===== src/rtl/dma_xfer_ctrl.sv =====
// Single-channel DMA sequencer: launches read/write command issuers and tracks RLAST/B completions.
// Accept at T, start pulses at T+1, done one cycle after the final event; job_ready low from launch through done.
module dma_xfer_ctrl #(
    parameter int C_AXI_DATA_WIDTH = 32,
    parameter int TIMEOUT_CYCLES   = 4096
) (
    input  logic                        clk,
    input  logic                        rst_n,
    input  logic                        job_valid,
    output logic                        job_ready,
    input  logic [C_AXI_DATA_WIDTH-1:0] job_src,
    input  logic [C_AXI_DATA_WIDTH-1:0] job_dst,
    input  logic [15:0]                 job_size,
    output logic                        rd_start,
    output logic [C_AXI_DATA_WIDTH-1:0] rd_src_addr,
    output logic [15:0]                 rd_size,
    output logic                        wr_start,
    output logic [C_AXI_DATA_WIDTH-1:0] wr_dst_addr,
    output logic [15:0]                 wr_size,
    input  logic                        M_AXI_RVALID,
    input  logic                        M_AXI_RREADY,
    input  logic                        M_AXI_RLAST,
    input  logic                        M_AXI_BVALID,
    input  logic [1:0]                  M_AXI_BRESP,
    output logic                        M_AXI_BREADY,
    output logic                        busy,
    output logic                        done,
    output logic                        err
);

    localparam int TW = $clog2(TIMEOUT_CYCLES);

    typedef enum logic [1:0] {
        IDLE   = 2'd0,
        LAUNCH = 2'd1,
        RUN    = 2'd2,
        DONE   = 2'd3
    } state_t;

    state_t        state;
    logic [8:0]    nb;
    logic [8:0]    rd_cnt;
    logic [8:0]    wr_cnt;
    logic [TW-1:0] timer;

    logic          rd_evt;
    logic          wr_evt;
    logic [8:0]    rd_next;
    logic [8:0]    wr_next;
    logic          all_done;
    logic          timeout_hit;
    logic          unused_bresp0;

    // Events past the burst target are dropped so the counters saturate at nb.
    assign rd_evt      = (state == RUN) && M_AXI_RVALID && M_AXI_RREADY && M_AXI_RLAST
                         && (rd_cnt != nb);
    assign wr_evt      = M_AXI_BREADY && M_AXI_BVALID && (wr_cnt != nb);
    assign rd_next     = rd_cnt + {8'd0, rd_evt};
    assign wr_next     = wr_cnt + {8'd0, wr_evt};
    assign all_done    = (rd_next == nb) && (wr_next == nb);
    // Timer register reaches TIMEOUT_CYCLES-1 on this edge, so abort now.
    assign timeout_hit = !rd_evt && !wr_evt && (timer == TW'(TIMEOUT_CYCLES - 2));

    assign unused_bresp0 = M_AXI_BRESP[0];

    always_ff @(posedge clk) begin
        if (!rst_n) begin
            state        <= IDLE;
            job_ready    <= 1'b1;
            rd_start     <= 1'b0;
            wr_start     <= 1'b0;
            rd_src_addr  <= '0;
            wr_dst_addr  <= '0;
            rd_size      <= '0;
            wr_size      <= '0;
            M_AXI_BREADY <= 1'b0;
            busy         <= 1'b0;
            done         <= 1'b0;
            err          <= 1'b0;
            nb           <= '0;
            rd_cnt       <= '0;
            wr_cnt       <= '0;
            timer        <= '0;
        end else begin
            rd_start <= 1'b0;
            wr_start <= 1'b0;
            done     <= 1'b0;
            case (state)
                IDLE: begin
                    if (job_valid && job_ready) begin
                        rd_src_addr <= job_src;
                        wr_dst_addr <= job_dst;
                        rd_size     <= job_size;
                        wr_size     <= job_size;
                        nb          <= {1'b0, job_size[15:8]} + 9'd1;
                        rd_cnt      <= '0;
                        wr_cnt      <= '0;
                        timer       <= '0;
                        err         <= 1'b0;
                        job_ready   <= 1'b0;
                        busy        <= 1'b1;
                        rd_start    <= 1'b1;
                        wr_start    <= 1'b1;
                        state       <= LAUNCH;
                    end
                end
                LAUNCH: begin
                    M_AXI_BREADY <= 1'b1;
                    state        <= RUN;
                end
                RUN: begin
                    rd_cnt <= rd_next;
                    wr_cnt <= wr_next;
                    if (wr_evt && M_AXI_BRESP[1]) begin
                        err <= 1'b1;
                    end
                    if (rd_evt || wr_evt) begin
                        timer <= '0;
                    end else begin
                        timer <= timer + TW'(1);
                    end
                    if (all_done || timeout_hit) begin
                        if (!all_done) begin
                            err <= 1'b1;
                        end
                        done         <= 1'b1;
                        busy         <= 1'b0;
                        M_AXI_BREADY <= 1'b0;
                        state        <= DONE;
                    end
                end
                DONE: begin
                    job_ready <= 1'b1;
                    state     <= IDLE;
                end
                default: begin
                    state <= IDLE;
                end
            endcase
        end
    end

    a_start_pair: assert property (@(posedge clk) disable iff (!rst_n) rd_start == wr_start);
    a_cnt_sat:    assert property (@(posedge clk) disable iff (!rst_n) (rd_cnt <= nb) && (wr_cnt <= nb));
    a_done_idle:  assert property (@(posedge clk) disable iff (!rst_n) done |-> !busy && !job_ready);

endmodule


===== config.mk =====
export PLATFORM = ihp-sg13g2
export DESIGN_NAME = dma_xfer_ctrl
export DESIGN_NICKNAME = d
export VERILOG_FILES = /design/src/rtl/dma_xfer_ctrl.sv
export SDC_FILE = /design/constraint.sdc
export NUM_CORES = 1
export LEC_CHECK = 0
export ABC_AREA = 0
export BUFFER_PORTS_ARGS = -buffer_cell sg13g2_buf_2
export CORE_ASPECT_RATIO = 0.75
export CORE_MARGIN = 20
export CORE_UTILIZATION = 40
export DETAILED_ROUTE_END_ITERATION = 16
export MAX_ROUTING_LAYER = Metal4
export PLACE_DENSITY = 0.59
export SETUP_SLACK_MARGIN = 0.1
export SLEW_MARGIN = 20
export SYNTH_ARGS = -nofsm -noshare
export SYNTH_HDL_FRONTEND = slang
export SYNTH_SLANG_ARGS = --single-unit

===== constraint.sdc =====
create_clock -name clk -period 4.7 [get_ports clk]
set_input_delay 0 -clock clk [delete_from_list [all_inputs] [get_ports clk]]
set_output_delay 0 -clock clk [all_outputs]
set_load 0.005 [all_outputs]

# After elaboration in Yosys (flattened, before gate mapping)
# Cells that the tools add are included.
# W data, S select, Z words.
[word_totals] register_bits=127 out_inout_bits=103 elab_cells=76
[classes] n_addsub=4 n_eq_ne=10 mux=21 n_reduce_logical=27
[ops] op="$pmux W9 S2" count=2
[ops] op="$mux W12" count=2
[ops] op="$pmux W12 S2" count=1
[ops] op="$add A9 B1 Y9" count=2
[ops] op="$eq A9 B9 Y1" count=2
[ops] op="$ne A9 B9 Y1" count=2
[ops] op="$reduce_and A2 Y1" count=7
[ops] op="$add A12 B1 Y12 const B" count=1
[ops] op="$eq A12 B12 Y1 const B" count=1
[ops] op="$logic_and A1 B1 Y1" count=11
[ops] op="$add A8 B1 Y9 const B" count=1
[ops] op="$mux W9" count=1
[ops] op="$mux W1" count=8
[ops] op="$pmux W1 S2" count=4
[ops] op="$pmux W2 S4" count=1
[ops] op="$reduce_bool A2 Y1" count=3
[ops] op="$eq A2 B2 Y1 const B" count=2
[ops] op="$mux W2" count=2
[ops] op="$reduce_and A3 Y1" count=1
[ops] op="$eq A2 B1 Y1 const B" count=1
[ops] op="$logic_not A1 Y1" count=2
[ops] op="$logic_not A2 Y1" count=1
[ops] op="$logic_or A1 B1 Y1" count=2
[ops] op="$ne A2 B1 Y1 const B" count=1
[ops] op="$ne A2 B2 Y1 const B" count=1

# Logic depth before layout (Yosys ltp)
# Gate-level depths: netlist of run 1.
[depth] depth_word=11 mapped_depth=11 mapped_depth_nobuf=9

# Least setup slack after synthesis of run 1
# OpenSTA, ideal clock, no wires.
[synth_path] path_kind="flip-flop to flip-flop" from="reg nb[5]" to="reg done" setup_ps=118 arrival_time_ps=1569 setup_slack_ps=3013 stages_incl_launch_ff=11 path_buffers=1 period_less_slack_ps=1687 path_cell_list="dfrbpq_1 xnor2_1 nand4_1 nor3_2 buf_8 nor3_1 xor2_1 and4_1 nand4_1 o21ai_1 and3_1"
[synth_between] elab_chain_cells=7 elab_cells_between_ends=15
[synth_lines] item="start, declared" line_no="41" text="logic [8:0] nb;"
[synth_lines] item="start signal, assigned" line_no="95" text="nb <= {1'b0, job_size[15:8]} + 9'd1;"
[synth_lines] item="$ne A9 B9 Y1, on equally long branches" line_no="56, 57"
[synth_lines] item="$logic_and A1 B1 Y1, on equally long branches" line_no="56, 57"
[synth_lines] item="$add A9 B1 Y9 (tied with other cells)" line_no="58" text="assign rd_next = rd_cnt + {8'd0, rd_evt};"
[synth_lines] item="$eq A9 B9 Y1 / $logic_and A1 B1 Y1 (equally long branches)" line_no="60, 62"
[synth_lines] item="$logic_and A1 B1 Y1, on equally long branches" line_no="60, 62"
[synth_lines] item="$logic_or A1 B1 Y1 *" line_no="122" text="if (all_done || timeout_hit) begin"
[synth_lines] item="$mux W1 *" line_no="122"
[synth_lines] item="end signal, assigned" line_no="78" text="done <= 1'b0;"
[synth_lines] item="end signal, assigned" line_no="87" text="done <= 1'b0;"
[synth_lines] item="end signal, assigned" line_no="126" text="done <= 1'b1;"
[synth_lines] item="end, declared" line_no="27" text="output logic done,"
# Mark *: on every way between the ends. The rest lies on a longest branch, timed or not.
# A chain may end at the register's enable or synchronous reset.

# Final worst setup path of run 1
# Ends and elaborated chain as after synthesis.

==> results of run 1 <==
-- flip-flops by register name (all words and copies together), names as in the netlist --
| register | cells |
|---|---|
| wr_start | 1 |
| busy | 1 |
| M_AXI_BREADY | 1 |
| err | 1 |
| rd_src_addr | 32 |
| rd_cnt | 9 |
| job_ready | 1 |
| timer | 12 |
| wr_cnt | 9 |
| wr_size | 16 |
| wr_dst_addr | 32 |
| state | 2 |
| done | 1 |
| nb | 9 |
-- routing by layer --
metal   vias up  wire (um)  GRT usage, %
Metal3       74      13500          14.0
Metal5        -          0             -
Metal1     3416          -             -
Metal4        0        367             0
Metal2     2855      15500          20.7
-- cells in the final DEF, fill, tap and decap left out, types with 9 or more instances in the layout --
master | Yosys | routed
buf_1 | 57 | 58
dlygate4sd3_1 | 0 | 86
nor2_1 | 49 | 49
nor3_1 | 18 | 18
a21oi_1 | 116 | 116
inv_1 | 14 | 15
buf_2 | 6 | 190
nor2b_1 | 9 | 9
tiehi | 1 | 127
buf_16 | 0 | 16
xnor2_1 | 19 | 19
dfrbpq_1 | 127 | 127
nand3_1 | 19 | 19
o21ai_1 | 29 | 29
buf_8 | 10 | 33
xor2_1 | 22 | 22
and2_1 | 10 | 10
nand4_1 | 10 | 10
nand2_1 | 201 | 201
-- where the power goes --
group	internal, mW	total (mW)	switching (mW)
Sequential	1.55	1.58	0.0302
Clock	1.01	1.41	0.400
Combinational	0.163	0.356	0.192
-- final timing paths --
check	end	slack (ns)
setup / recovery	done	2.23
hold / removal	wr_cnt[2]	0.03
setup reg to reg	done	2.23
hold reg to reg	timer[9]	0.29
-- metrics by stage --
step / util (%) / worst slack (ns)
6_report: 58.5 / 2.23
5_1_grt: 58.5 / 1.93
4_1_cts: 58.5 / 2.26
3_5_place_dp: 48.7 / 2.27
3_3_place_gp: 48.7 / 2.27
2_1_floorplan: - / 3.01
-- final cells by class --
type	count	share of cell area (%)
Clock inverter	1	0.0313
Sequential cell	127	35.8
Timing Repair Buffer	334	20.4
Tie cell	127	5.30
Inverter	14	0.438
Multi-Input combinational cell	559	29.4
Clock buffer	49	8.64
-- worst max-delay path, delay by kind of cell (launching register included) --
kind / cells / cell delay [ns]
xor gates and xnor gates: 2 / 0.36
AOI/OAI and AO/OA: 1 / 0.20
buffers and inverters: 1 / 0.22
and+or+nand+nor: 6 / 1.31
DFF: 1 / 0.25
-- logic make-up after synthesis --
logic type | Yosys count | synth area share, %
simple gates | 351 | 23.6
compound gates | 158 | 12.1
flops | 127 | 50.9
buf+inv | 93 | 7.10
xor+xnor | 41 | 4.87
mux | 9 | 1.35
other cells | 1 | 0.0594
-- repair_timing --
action / in CTS / in global routing
hold buffers: 86 / 0
setup endpoints to repair: 0 / 0
hold endpoints to repair: 95 / 0
==> results_dict.tcl, run 1 <==
set metrics [dict create \
    drt_iter0_markers 253 \
    cts_resized 0 \
    final_net_count 1301 \
    worstSetupPathType "register to register" \
    drc 0 \
    placed_cell_area_sq_um 14500 \
    drive_gt1_share_pct 20.6 \
    cts_root_buf "buf_8" \
    clkTransAtPathRegs_ns 0.02 \
    register_area_sq_um 6220 \
    clk_latency_ns 0.37 \
    leakage_nw 889 \
    antenna_found_initial 0 \
    max-vdd-ir-drop_v 0.00318 \
    fin_crit_sh_pct 52.5 \
    wl_um 29300 \
    max_stage_delay_ns 0.36 \
    start_kind "register" \
    path_max_fanout 7 \
    cts_max_level 5 \
    grt_use_total_pct 11.8 \
    row_count 39 \
    min_path_type "input port to register" \
    syn_inst 780 \
    cts_made_buffers 49 \
    critPathArrivalTime_ns 2.71 \
    min_from "M_AXI_BVALID" \
    crit_path_end_kind "register" \
    fillCellCount 1605 \
    cap_violations 0 \
    place.gp.congestion 0.698 \
    synth.most_common_cell "nand2_1" \
    ioPinCount 192 \
    p_per_area_nw_per_um2 192 \
    die_area_sq_um 46300 \
    finalNonFillerCells 1211 \
    synthTopCellsByCount "nand2_1, dfrbpq_1, a21oi_1, buf_1, nor2_1" \
    drt_pass1_iterations 4 \
    fmax_mhz 405 \
    grt_max_degree 17 \
    antenna_left 0 \
    cp_slowest_cell "nand4_1" \
    synth.distinct_cells 36 \
    drv_fanout 1 \
    max_slew_margin_pct 81.0 \
    avgRoutedWirePerCell_um 24.2 \
    ys_ff_latch 127 \
    worstMarginPinSlew_ns 0.477 \
    min_period_ns 2.47 \
    total_power_mw 3.35 \
    tns_ns 0 \
    dr_total_vias 6345 \
    vias_per_cell 5.24 \
    cts_tree "done" \
    gr-total-overflow 0 \
    finalMaxSlewViolations 0 \
    worst_path_most_repeated_cell "nand4_1" \
    syn_area_per_cell_sq_um 15.7 \
    fp.dieH_um 191 \
    place_inst 1075 \
    syn_area_sq_um 12200 \
    worst-endpoint-required_ns 4.94 \
    die_x_um 242 \
    rsz0062_at_grt "no" \
    multi_input_area_sq_um 5120 \
    setup.worst_path.start "nb[5]" \
    initial_core_util_pct 41.1 \
    cts_sinks 127 \
    area_growth_pct 42.4 \
    synth_largest_area_cell "dfrbpq_1" \
    hold_ws_ns 0.0266 \
    crit_chain "xnor2_1 > nand4_1 > nor3_2 > buf_1 > nor3_1 > xor2_1 > and4_1 > nand4_1 > o21ai_1 > and3_1" \
    status "complete, but fails checks" \
    design.core.area_sq_um 29700 \
    ys_top_cells_by_area "dfrbpq_1, nand2_1, a21oi_1" \
    grt_pass1_wl_um 45400 \
    yosysSeqAreaShare_pct 50.9 \
    ys.flop_type "dfrbpq_1" \
    setup_viol 0 \
    n_antenna_cell 0 \
    nWellTaps 0 \
    finalHoldViolations 0 \
    whs_path_depth 5 \
    clock_skew_ns 0.00720 \
    fin_area_sq_um 17400 \
    clockBufferDepth 3 \
    hpwl_um 22000 \
    worst-r2r-cell-count 10 \
    postCtsSetupRepairBufs 0 \
    synth_top_area_share_pct 50.9 \
    timing.rr.start "nb[5]" \
    violations "max-fanout violations" \
    grt_pass1_vias 6831 \
    ys_warn_count 1 \
    io_buffers 190 \
]
(Power assumes the default switching activity.)
==> inputs of run 2 (changes only) <==
- PLACE_DENSITY: 0.59 -> 0.62
- clock period: 4.7 -> 2.1 ns (I/O delays scaled with it)
==> run 2 against run 1 <==
Compared with the run above: the flow still finishes with violations (max-fanout violations); final cell count increased by 2.2%; non-clock buffer count is 27 higher; maximum frequency up 27%; clock power rose by 120%; sequential share of layout area fell by 0.39 points; flip-flop and latch count unchanged; register-to-register slack got worse by 2.1 ns; power rose by 130%; first-iteration DRC count rose by 4.0%.
==> results_dict.tcl, run 2 (same netlist as run 1, synthesis figures left out) <==
set metrics [dict create \
    initial_core_util_pct 41.1 \
    cts_sinks 127 \
    fin_crit_sh_pct 92.3 \
    wl_metal4_um 734 \
    worstSetupPathType "register to register" \
    mostFrequentLayoutCell "nand2_1" \
    drc 0 \
    row_count 39 \
    finalMaxSlewViolations 0 \
    wl_um 30000 \
    max_slew_margin_pct 86.3 \
    gr-total-overflow 0 \
    rsz0062_at_grt "no" \
    drt_pass1_iterations 5 \
    cts_tree "done" \
    post-route-util_pct 59.3 \
    die_area_sq_um 46300 \
    critPathArrivalTime_ns 2.19 \
    worstMarginPinSlew_ns 0.343 \
    grt_use_total_pct 11.9 \
    cts_max_level 5 \
    setup_viol 0 \
    clockBufferDepth 3 \
    nWellTaps 0 \
    finalHoldViolations 0 \
    cap_violations 0 \
    grt_pass1_vias 6752 \
    drive_gt1_share_pct 21.6 \
    drv_fanout 1 \
    antenna_found_initial 0 \
    clkTransAtPathRegs_ns 0.02 \
    leakage_nw 882 \
    design.core.area_sq_um 29700 \
    area_growth_pct 44.4 \
    max-vdd-ir-drop_v 0.0140 \
    status "complete, but fails checks" \
    min_path_type "input port to register" \
    highest_layer "Metal4" \
    cts_root_buf "buf_8" \
    hold_ws_ns 0.0271 \
    mostFrequentLayoutCells "nand2_1, buf_2, tiehi, dfrbpq_1, a21oi_1" \
    ioPinCount 192 \
    dr_total_vias 6544 \
    place.gp.congestion 0.705 \
    final_net_count 1328 \
    p_per_area_nw_per_um2 427 \
    fmax_mhz 516 \
    top_regs "rd_src_addr (32), wr_dst_addr (32), wr_size (16)" \
    wl_metal3_um 13600 \
    clk_latency_ns 0.37 \
    avgRoutedWirePerCell_um 24.2 \
    fp.dieH_um 191 \
    drt-metal2-wl_um 15700 \
    worst-endpoint-required_ns 2.35 \
    start_kind "register" \
    tns_ns 0 \
    drt_iter0_markers 263 \
    vias_per_cell 5.29 \
    hpwl_um 22100 \
    min_period_ns 1.94 \
    crit_path_end_kind "register" \
    n_antenna_cell 0 \
    die_x_um 242 \
    clock_skew_ns 0.00515 \
    antenna_left 0 \
    cts_made_buffers 49 \
    grt_pass1_wl_um 45500 \
    violations "max-fanout violations" \
    io_buffers 190 \
    grt_max_degree 17 \
    path_max_fanout 6 \
]
[run 2: cell count changes in the layout (fill, tap and decap cells not counted), sizes merged]
cell / before / now
buf: 297 / 324
[run 2: final timing paths]
check        slack, ns             from  cells past startpoint               to
min               0.03     M_AXI_BVALID                      5        wr_cnt[2]
max reg2reg       0.16        rd_cnt[6]                     10             done
max               0.16        rd_cnt[6]                     10             done
min reg2reg       0.29  rd_src_addr[29]                      2  rd_src_addr[29]
[run 2: through the flow]
step	power (mW)	std cells	setup slack, ns	area (sq um)
CTS	7.54	1227	0.119	17500
global placement	4.25	1090	0.117	14600
global route	7.79	1238	0.0787	17600
finish	7.54	1238	0.162	17600
detailed placement	4.26	1090	0.0775	14600
floorplan	3.96	906	0.413	13100
[run 2: routing by layer]
| metal | up-vias | track usage, % |
|---|---|---|
| Metal5 | - | - |
| Metal4 | 0 | 0.114 |
| Metal3 | 122 | 13.9 |
| Metal2 | 2961 | 21.1 |
| Metal1 | 3461 | - |
[run 2: worst max-delay path: stages, from the launching register on]
cell,delay (ns)
dfrbpq_1,0.24
xor2_1,0.13
nor4_2,0.24
and3_1,0.23
or3_1,0.11
nand3_1,0.09
a221oi_1,0.25
nand3_1,0.13
buf_2,0.11
o21ai_1,0.13
and3_1,0.15
[run 2: final cells by class]
cell class	count	area (sq um)
flip-flops and latches	127	6240
inverters	14	76.2
fillers	1579	12100
multi-input cells	559	5140
repair buffers	361	3760
clock inverters	1	5.44
clock buffers	49	1500
tie cells	127	922
[run 2: repair_timing]
item                                   CTS  global route
endpoints found under the hold margin   97             0
setup buffers                            1            11
hold buffers                            86             0
pin swaps                                1            19
gates resized for setup                  0            12
setup endpoints to repair                2             6
[run 2: power by group]
group | switching [mW] | internal [mW]
Sequential | 0.0679 | 3.48
Combinational | 0.443 | 0.387
Clock | 0.907 | 2.25
Total | 1.42 | 6.12
==> inputs of run 3 (changes only) <==
--- a/config.mk
+++ b/config.mk
@@ -14,3 +14,3 @@
 export MAX_ROUTING_LAYER = Metal4
-export PLACE_DENSITY = 0.62
+export PLACE_DENSITY = 0.59
 export SETUP_SLACK_MARGIN = 0.1
==> constraint.sdc (replaced) <==
create_clock -name clk -period 2.4 [get_ports clk]
set_input_delay 0 -clock clk [delete_from_list [all_inputs] [get_ports clk]]
set_output_delay 0 -clock clk [all_outputs]
set_load 0.1 [all_outputs]
==> run 3 against run 2 <==
Compared with the run above: the run still ends with max-fanout violations unresolved; first-iteration DRC count shrank 25%; register-to-register slack gained 0.13 ns; sequential share of layout area grew 0.34 points; power shrank 6.6%; final cell count shrank 1.9%; maximum frequency shrank 8.2%; critical path type unchanged.
==> results_dict.tcl, run 3 (same netlist as run 1, synthesis figures left out) <==
set metrics [dict create \
    crit_family "simple AND/OR/NAND/NOR gates" \
    worst_slack_ns 0.289 \
    hpwl_um 22000 \
    worst-endpoint-required_ns 2.64 \
    rsz0062_at_grt "no" \
    drt-metal2-wl_um 15300 \
    drive_gt1_share_pct 20.8 \
    mostFrequentLayoutCells "nand2_1, buf_2, dfrbpq_1, tiehi, a21oi_1" \
    fmax_mhz 474 \
    mostFrequentLayoutCell "nand2_1" \
    finalNonFillerCells 1215 \
    status "complete, but fails checks" \
    fp.dieH_um 191 \
    place_inst 1078 \
    cts_root_buf "buf_8" \
    path_max_fanout 7 \
    p_per_area_nw_per_um2 404 \
    wl_metal3_um 13600 \
    drc 0 \
    tns_ns 0 \
    r2r_setup_slack_ns 0.29 \
    drt_iter0_markers 197 \
    clkTransAtPathRegs_ns 0.02 \
    clock_skew_ns 0.00526 \
    start_kind "register" \
    die_area_sq_um 46300 \
    place.gp.congestion 0.698 \
    ioPinCount 192 \
    violations "max-fanout violations" \
    min_period_ns 2.11 \
    worstMarginPinSlew_ns 0.365 \
    nWellTaps 0 \
    avgRoutedWirePerCell_um 24.1 \
    total_power_mw 7.04 \
    cts_sinks 127 \
    wl_um 29300 \
    cp_slowest_cell "dfrbpq_1" \
    initial_core_util_pct 41.1 \
    path_buf_inv 3 \
    min_path_type "input port to register" \
    dp_slack_ns 0.244 \
    dr_total_vias 6216 \
    cts_tree "done" \
    cts_max_level 5 \
    design.core.area_sq_um 29700 \
    vias_per_cell 5.12 \
    top_regs "rd_src_addr (32), wr_dst_addr (32), wr_size (16)" \
    crit_path_end_kind "register" \
    leakage_nw 890 \
    antenna_left 0 \
    fillCellCount 1603 \
    grt_use_total_pct 11.7 \
    grt_pass1_vias 6637 \
    cts_made_buffers 49 \
    n_antenna_cell 0 \
    critPathArrivalTime_ns 2.35 \
    die_x_um 242 \
    max_stage_delay_ns 0.23 \
    crit_chain "xnor2_1 > nand4_1 > buf_2 > nor3_2 > buf_1 > nor3_2 > mux2_1 > a221oi_1 > nand4_1 > buf_4 > o21ai_1 > and3_1" \
    worstSetupPathType "register to register" \
    max_slew_margin_pct 85.5 \
    grt_max_degree 17 \
    fin_crit_sh_pct 88.0 \
    grt_pass1_wl_um 44900 \
    cap_violations 0 \
    max-vdd-ir-drop_v 0.00671 \
    drv_fanout 1 \
    row_count 39 \
    setup_viol 0 \
    clk_latency_ns 0.37 \
    drt_pass1_iterations 4 \
    highest_layer "Metal4" \
    io_buffers 190 \
    gr-total-overflow 0 \
    finalHoldViolations 0 \
    area_growth_pct 42.6 \
    antenna_found_initial 0 \
    final_net_count 1305 \
    finalMaxSlewViolations 0 \
    wl_metal4_um 397 \
    clockBufferDepth 3 \
]
-- run 3: cell count changes in the layout (fill, tap and decap cells not counted) --
cell	previous run	this run
buf_2	196	191
nand2_2	2	1
dlygate4sd3_1	86	83
buf_1	79	63
buf_4	0	1
nand2_1	200	201
dfrbpq_1	118	127
dfrbpq_2	9	0
-- run 3: cell type report --
cell class | count | area [sq um] | share of cell area [%]
sequential | 127 | 6220 | 35.7
clock buffer | 49 | 1500 | 8.63
multi-input combinational | 559 | 5130 | 29.5
inverter | 14 | 76.2 | 0.437
clock inverter | 1 | 5.44 | 0.0312
timing repair buffer | 338 | 3560 | 20.4
tie | 127 | 922 | 5.29
-- run 3: final timing paths --
check / depth (start not counted) / startpoint / endpoint
setup / recovery: 12 / wr_cnt[5] / done
hold / removal: 5 / M_AXI_BVALID / wr_cnt[2]
setup reg to reg: 12 / wr_cnt[5] / done
hold reg to reg: 2 / timer[9] / timer[9]
-- run 3: repair_timing --
action	in CTS	in global routing
setup buffers	0	4
hold buffers	83	0
resized for setup	0	1
endpoints found under the hold margin	95	0
setup endpoints to repair	0	5
-- run 3: worst min-delay path, stage by stage --
cell	delay, ns
buf_2	0.07
nand3_1	0.08
nor3_1	0.10
a22oi_1	0.07
nor2_1	0.04
-- run 3: report_power, final --
part           internal (mW)  switching, mW  total (mW)
clock                   1.97          0.799        2.77
combinational          0.330          0.839        1.17
sequential              3.04         0.0570        3.10
-- run 3: stage by stage --
step | hold slack [ns] | cell area, sq um | util, %
after floorplan | 0.106 | 13100 | -
after global placement | 0.172 | 14500 | 48.8
after detailed placement | 0.174 | 14500 | 48.8
after CTS | 0.0169 | 17400 | 58.5
after global routing | 0.0509 | 17400 | 58.6
final | 0.0359 | 17400 | 58.6
-- run 3: per-layer routing --
metal / global-route usage, % / vias to the layer above
Metal5: - / -
Metal4: 0 / 0
Metal3: 14.0 / 63
Metal2: 20.3 / 2724
Metal1: - / 3429
